`config.mk`:
```
export PLATFORM = ihp-sg13g2
export DESIGN_NAME = serial_sub_xb
export DESIGN_NICKNAME = d
export VERILOG_FILES = /design/src/rtl/serial_sub_xb.sv
export SDC_FILE = /design/constraint.sdc
export NUM_CORES = 1
export LEC_CHECK = 0
export BUFFER_PORTS_ARGS = -buffer_cell sg13g2_buf_2
export CAP_MARGIN = 20
export CORE_MARGIN = 20
export CORE_UTILIZATION = 55
export DETAILED_ROUTE_END_ITERATION = 16
export PLACE_DENSITY = 0.79
export REMOVE_ABC_BUFFERS = 1
export SYNTH_ARGS = -nofsm -noshare
export SYNTH_HDL_FRONTEND = slang
export SYNTH_SLANG_ARGS = --single-unit
```
`constraint.sdc`:
```
create_clock -name clk -period 1.8 [get_ports clk]
set_clock_uncertainty 0.15 [all_clocks]
set_input_delay 0.36 -clock clk [delete_from_list [all_inputs] [get_ports clk]]
set_output_delay 0.36 -clock clk [all_outputs]
set_load 0.05 [all_outputs]
```
`src/rtl/serial_sub_xb.sv`:
```
// serial_sub_xb: bit-serial LSB-first subtractor diff = inA - inB - bin with start/busy/done handshake
module serial_sub_xb #(
   parameter int WIDTH = 8
) (
   input  logic             clk,
   input  logic             rst,
   input  logic             start,
   input  logic [WIDTH-1:0] inA,
   input  logic [WIDTH-1:0] inB,
   input  logic             bin,
   output logic             busy,
   output logic             done,
   output logic [WIDTH-1:0] diff,
   output logic             bout,
   output logic             ovf,
   output logic             zero
);
   localparam int CW = $clog2(WIDTH) + 1;
   typedef enum logic {IDLE, RUN} state_t;
   state_t state, state_n;
   logic [CW-1:0] cnt;
   logic [WIDTH-1:0] opa, opb, sh, sh_n;
   logic br, br_n, sa, sb, d, accept, last;
   always_comb begin
      d       = opa[0] ^ opb[0] ^ br;
      br_n    = (~opa[0] & opb[0]) | (~(opa[0] ^ opb[0]) & br);
      sh_n    = {d, sh[WIDTH-1:1]};
      accept  = state == IDLE && start;
      last    = state == RUN && cnt == CW'(WIDTH - 1);
      state_n = accept ? RUN : last ? IDLE : state;
   end
   always_ff @(posedge clk)
      state <= rst ? IDLE : state_n;
   always_ff @(posedge clk) begin
      if (rst) begin
         cnt  <= '0;
         opa  <= '0;
         opb  <= '0;
         sh   <= '0;
         br   <= 1'b0;
         sa   <= 1'b0;
         sb   <= 1'b0;
         done <= 1'b0;
         diff <= '0;
         bout <= 1'b0;
         ovf  <= 1'b0;
         zero <= 1'b0;
      end else begin
         done <= last;
         if (accept) begin
            opa <= inA;
            opb <= inB;
            br  <= bin;
            sa  <= inA[WIDTH-1];
            sb  <= inB[WIDTH-1];
            sh  <= '0;
            cnt <= '0;
         end else if (state == RUN) begin
            opa <= opa >> 1;
            opb <= opb >> 1;
            br  <= br_n;
            sh  <= sh_n;
            cnt <= cnt + 1'b1;
         end
         // overflow judged from the operand signs captured at accept, not the shifted copies
         if (last) begin
            diff <= sh_n;
            bout <= br_n;
            zero <= sh_n == '0;
            ovf  <= (sa ^ sb) & (d ^ sa);
         end
      end
   end
   assign busy = state == RUN;
endmodule

```
After elaboration in Yosys (flattened, before gate mapping)
Cells that the tools add are included.

Bits in read-only memories: 0. Bits in writable memories: 0. Memories: 0. Input bits: 20. Latch bits: 0. Register bits: 44. Word-level logic and storage cells: 40. Output and inout bits: 13.

Bitwise gates (word level): 11. Equal/unequal tests: 1. Shifts and indexed selects: 0. $lt $le $gt $ge: 0. Div/mod/pow operators: 0. Reductions and logical operators: 6. Multiply operators: 0. Add/sub/neg operators: 1. Muxes and demuxes: 8.

Operator list (number): $mux W8 (4); $logic_not A8 Y1 (1); $add A4 B1 Y4 const B (1); $eq A4 B3 Y1 const B (1); $mux W1 (4); $reduce_bool A2 Y1 (2); $xor A1 B1 Y1 (4); $and A1 B1 Y1 (3); $not A1 Y1 (3); $logic_and A1 B1 Y1 (2); $reduce_or A2 Y1 (1); $or A1 B1 Y1 (1).

Longest topological paths before layout
Gate-level depths: netlist of the first run.

Depth in word-level cells: 6. Mapped depth: 6. Gate-level depth less buffers: 4.

Worst setup path after synthesis of the first run
No wires, ideal clock.

Path type: reg-to-reg. Start: register state (netlist: busy). End: register diff[7]. Clock period less this slack: 1.189 ns. Path buffers: 2. Data required time: 1.520 ns. Stages on the path, launching flop included: 7. Setup slack: 0.611 ns. Library setup time: 0.130 ns. Data arrival time: 0.910 ns. Path through: dfrbpq_1 -> buf_8 -> nand4_1 -> nor2_2 -> nand2b_2 -> buf_4 -> o21ai_1.

Longest elaborated chain between the ends: 1.

Ends and longest elaborated chain: from (decl) (line 20) `state_t state, state_n;`; from (signal assigned) (line 33) `state <= rst ? IDLE : state_n;`; $logic_and A1 B1 Y1 (line 29) `last = state == RUN && cnt == CW'(WIDTH - 1);`; to (signal assigned) (line 67) `diff <= sh_n;`; to (decl) (line 13) `output logic [WIDTH-1:0] diff,`.

No other way between the ends. A chain may end at the register's enable or synchronous reset.

Final worst setup path of the first run
Start: register state (netlist: busy). End: output port busy.

RTL lines: to (decl) (line 11) `output logic busy,`.

No word-level cell between the ends.

==> metrics.txt, run 1 <==
status=complete, no violations; average wire per standard cell=19.2 um; Port Buffer Count=32; Period minus WS final=1.34 ns; CTS HTree Levels=3; leak pwr=145 nW; mapped cell area=0.00374 mm^2; register area=0.00211 mm^2; TritonCTS clock tree=built; Max Fclk=0.745 GHz; Place WS=0.433 ns; measured slew at the worst slew-check pin=0.242 ns; final core utilization=0.691; Seq cells post-synth=43; Core Rows=21; clock latency on the worst-skew pair=0.23 ns; DRC errors left=0; reg2reg setup slack=0.46 ns; Multi-input gate area=0.00146 mm^2; RSZ-0062 raised after global routing=no; Setup Buffers After CTS=0; Ys Warns=1; Area contributors post-synth=dfrbpq_1 (56%), mux2_1 (8.2%), o21ai_1 (6.1%), nor2_1 (5.2%), nand2b_1 (5.1%); # setup viols final=0; CP arrival=0.83 ns; Worst slew margin=0.904; cts hold-fix bufs=0; launching point of the worst reg2reg path=busy; final non-filler cell area=0.00450 mm^2; Final HPWL DP=4.47 mm; WHS Path Cells=2; largest net degree at the start of global routing=9; placed insts=289; routed wire length=5.83 mm; initial antenna violation count=0; startpoint types=flip-flop; final hold violations=0; CTS Buf Count=9; max-fanout violation count=0; Via Count=1517; R2R depth=7; area growth from synthesis to layout=20.2%; Crit path required time=1.29 ns; cell taking the most area after synthesis=dfrbpq_1; Max FO, Critical Path=6; post-synth top area share=0.563; global-route wire length before repair=9.51 mm; Routed Antenna Nets=0; I/O Pins=33; nets@finish=320; Tightest Hold Check Type=reg -> reg; CTS root buf=buf_4; Pwr per Cell Area=424 mW/mm^2; Peak VDD IR=2.70 mV; register area share after synthesis=0.563; critical path class=reg -> out; count of cell types in the netlist=26; ys flop type=dfrbpq_1; First-pass DRT Iterations=4; Vias/cell=5.01; max cap viols=0; n_diodes=0; share of post-route cells with drive strength above 1=0.155; Tapcells=0; CP endpoint kind=output pin; Worst Hold End=zero; Clock Tree Buf Depth=2; total die area=0.0150 mm^2; total global-route track usage=0.0573; Starting Density=0.575; Final Worst Setup Slack=0.457 ns; Syn Area/Cell=17.7 um^2; Core Area=0.00652 mm^2; Fillers=324; Placed Area=0.00434 mm^2; CTS resizes=0; die width=123 um; GP Congestion=0.492; Final Slew Violations=0; DRT iter0 DRCs=58; vias in the first global route=1599; final non-filler cell total=303; CTS clk-pin slew, worst paths=0.04 ns; r2r endpoint=opb[2]; clk sinks=43; Final period util=0.746; setup_tns=0 ns; HP Start=zero; synthesized instance count=211; Remaining Overflow, GRT=0; Die Y=123 um
-- cells in the mapped netlist (2+ instances only) --
library cell	instances
nand2_1	13
o21ai_1	25
mux2_1	17
xnor2_1	3
nand2b_1	21
a21oi_1	12
nor3_1	4
buf_1	6
nand3_1	2
dfrbpq_1	43
buf_2	5
xor2_1	3
inv_1	8
nor2b_1	11
nor2_1	27
-- layer usage --
metal   share of wire  routed length, um  global-route usage  vias up
Metal5              0                  0                   0        -
Metal4          0.014                 81                   0        0
Metal3           0.42               2470              0.0873       27
Metal2           0.56               3280               0.150      626
Metal1              -                  -                   -      864
-- cell families (layout without fill, tap and decap cells) --
family,Yosys count,count (layout),share of synthesized area
DFF,43,43,0.563
muxes,17,17,0.0824
buffers and inverters,21,71,0.0455
other,1,43,0.00194
and+or+nand+nor,85,85,0.191
xor gates and xnor gates,6,6,0.0233
AOI/OAI and AO/OA,38,38,0.0935
-- worst max-delay path by stage --
| stage | to | slack, ns | from | cells after the start |
|---|---|---|---|---|
| 5_1_grt | opb[2] | 0.35 | busy | 7 |
| 4_1_cts | busy | 0.44 | busy | 2 |
| 3_3_place_gp | sh[5] | 0.47 | start | 5 |
| 2_1_floorplan | diff[7] | 0.1 | busy | 4 |
| 6_report | busy | 0.46 | busy | 2 |
| 3_5_place_dp | opa[2] | 0.43 | start | 6 |
-- cell usage in the layout, fill, tap and decap left out, types with 13 or more instances in the layout --
master    netlist  routed
o21ai_1        25      25
mux2_1         17      17
tiehi           1      43
nor2_1         27      27
nand2b_1       21      21
buf_1           6      14
inv_1           8      13
buf_2           5      35
dfrbpq_1       43      43
nand2_1        13      13
-- metrics by stage --
stage                     power, mW  hold slack (ns)
after floorplan                1.46            0.135
after global placement         1.51            0.121
after detailed placement       1.52            0.125
after CTS                      1.92            0.137
after global routing           1.98            0.142
final                          1.91            0.132
-- sequential cells by signal (all words and copies together), names as in the netlist --
register  flops
br            1
sb            1
zero          1
sh            7
opb           8
diff          8
done          1
opa           8
ovf           1
busy          1
cnt           4
sa            1
bout          1
-- worst max-delay path, stage by stage (launching register included) --
cell	delay (ns)
dfrbpq_1	0.24
buf_1	0.18
buf_2	0.19
-- report_power, final --
group	internal [mW]	switching, mW
sequential	1.33	0.0153
clock	0.192	0.213
combinational	0.0765	0.0782
total	1.60	0.306
-- cell type report --
class | instances | share of cell area
clock inverters | 5 | 0.00605
inverters | 8 | 0.00968
flip-flops and latches | 43 | 0.468
tie cells | 43 | 0.0694
repair buffers | 49 | 0.0931
multi-input cells | 146 | 0.325
clock buffers | 9 | 0.0290
Power figures use the tool's default switching activity.
==> run 2: changes to the inputs <==
- clock period: 1.8 -> 1.4 ns (I/O delays scaled with it)
==> run 2 against run 1 <==
Compared with the run above: via count decreased by 2.4%; die area unchanged; hold slack got worse by 0.069 ns; routed wire length decreased by 2.7%; core utilization increased by 0.50 points; sequential power increased by 28%; power increased by 29%; global-route usage decreased by 0.11 points; combinational power increased by 28%.
==> metrics.txt, run 2 (synthesized netlist as in run 1, its figures left out) <==
routed wire length=5.67 mm (was 5.83 mm); I/O Pins=33 (unchanged); final non-filler cell total=307 (was 303); cts hold-fix bufs=0 (unchanged); Worst slew margin=0.921 (was 0.904); # setup viols final=0 (unchanged); Core Area=0.00652 mm^2 (unchanged); First-pass DRT Iterations=4 (unchanged); TritonCTS clock tree=built (unchanged); critical path class=reg -> out (unchanged); GP Congestion=0.495 (was 0.492); CTS Buf Count=9 (unchanged); Max stage delay cell, worst path=dfrbpq_1 (unchanged); Port Buffer Count=32 (unchanged); delay-heaviest family, CP=buffers and inverters (unchanged); Starting Density=0.575 (unchanged); final hold violations=0 (unchanged); Tapcells=0 (unchanged); CTS root buf=buf_4 (unchanged); RSZ-0062 raised after global routing=no (unchanged); CP cell instances=buf_2 -> buf_2 -> buf_4 (was buf_1 -> buf_2); Fillers=329 (was 324); nets@finish=324 (was 320); Max Fclk=0.749 GHz; placed insts=293 (was 289); status=complete, no violations (unchanged); Remaining Overflow, GRT=0 (unchanged); leak pwr=141 nW (was 145 nW); vias in the first global route=1532 (was 1599); DRT iter0 DRCs=37 (was 58); area growth from synthesis to layout=21.0% (was 20.2%); clock latency on the worst-skew pair=0.23 ns (about the same); Final period util=0.954; average wire per standard cell=18.5 um (was 19.2 um); largest net degree at the start of global routing=9 (unchanged); Crit path required time=0.97 ns (was 1.29 ns); Vias/cell=4.82 (was 5.01); global-route wire length before repair=9.30 mm (was 9.51 mm); Clock Tree Buf Depth=2 (unchanged); CP endpoint kind=output pin (unchanged); share of post-route cells with drive strength above 1=0.150 (was 0.155); CP arrival=0.91 ns (was 0.83 ns); initial antenna violation count=0 (unchanged); final core utilization=0.696 (was 0.691); DRC errors left=0 (unchanged); Peak VDD IR=3.12 mV (was 2.70 mV); WP buf/inv=3 (was 2); total die area=0.0150 mm^2 (unchanged); max cap viols=0 (unchanged); die width=123 um (unchanged); n_diodes=0 (unchanged); Routed Antenna Nets=0 (unchanged); Period minus WS final=1.34 ns; clk sinks=43 (unchanged); Max FO, Critical Path=7 (was 6); Core Rows=21 (unchanged); Final Slew Violations=0 (unchanged); total global-route track usage=0.0562 (was 0.0573); Min Hold Slack=0.0637 ns (was 0.132 ns); CTS HTree Levels=3 (unchanged); startpoint types=flip-flop (unchanged); Die Y=123 um (unchanged); measured slew at the worst slew-check pin=0.198 ns (was 0.242 ns); top flop regs=diff (8), opa (8), opb (8) (unchanged); crit-path most repeated cell=buf_2; most frequent cells in the layout=dfrbpq_1 (43), tiehi (43), buf_2 (33), nor2_1 (27), o21ai_1 (25) (was dfrbpq_1 (43), tiehi (43), buf_2 (35), nor2_1 (27), o21ai_1 (25)); Crit path largest cell delay=0.24 ns (about the same); CTS clk-pin slew, worst paths=0.05 ns (was 0.04 ns); Tightest Hold Check Type=in -> reg (was reg -> reg); max-fanout violation count=0 (unchanged); Final HPWL DP=4.43 mm (was 4.47 mm); Pwr per Cell Area=543 mW/mm^2 (was 424 mW/mm^2); Via Count=1481 (was 1517)
## run 2: path summary, 6_finish.rpt
check	from	to	slack, ns	depth (start not counted)
worst max-delay path	busy	busy	0.06	3
worst min-delay path	rst	diff[6]	0.06	2
worst max register to register	cnt[0]	diff[4]	0.16	5
worst min register to register	diff[7]	diff[7]	0.13	2
## run 2: power by group
group	total [mW]	switching, mW	internal [mW]
Combinational	0.199	0.0982	0.101
Clock	0.532	0.285	0.247
Sequential	1.73	0.0194	1.71
## run 2: repair_timing
action                     CTS  global route
resized for setup            0             1
setup endpoints to repair    0             1
setup buffers                0             0
## run 2: layout make-up
type,count,area [um^2],share of cell area
multi-input cells,146,1460,0.322
clock buffers,9,131,0.0288
tie cells,43,312,0.0689
inverters,8,43.5,0.00961
clock inverters,5,27.2,0.00600
repair buffers,53,452,0.0997
flip-flops and latches,43,2110,0.465
## run 2: metrics by stage
stage | power, mW | instance area (um^2) | setup TNS [ns] | setup WS, ns
detailed placement | 1.95 | 4370 | 0 | 0.161
global placement | 1.94 | 4370 | 0 | 0.213
global route | 2.56 | 4530 | 0 | 0.00633
CTS | 2.47 | 4530 | 0 | 0.0390
floorplan | 1.88 | 3920 | -5.05 | -0.303
finish | 2.46 | 4530 | 0 | 0.0646
## run 2: worst register-to-register path, stage by stage (launching register included)
cell and delay (ns):
dfrbpq_1 0.23, nand4_1 0.19, nor2_2 0.15, nand2b_2 0.11, buf_1 0.16, o21ai_1 0.12
## run 2: layer usage
| layer | wire, um | up-vias | global-route usage |
|---|---|---|---|
| Metal4 | 34 | 0 | 0 |
| Metal2 | 3190 | 604 | 0.144 |
| Metal3 | 2450 | 6 | 0.0875 |
| Metal5 | 0 | - | 0 |
| Metal1 | - | 871 | - |
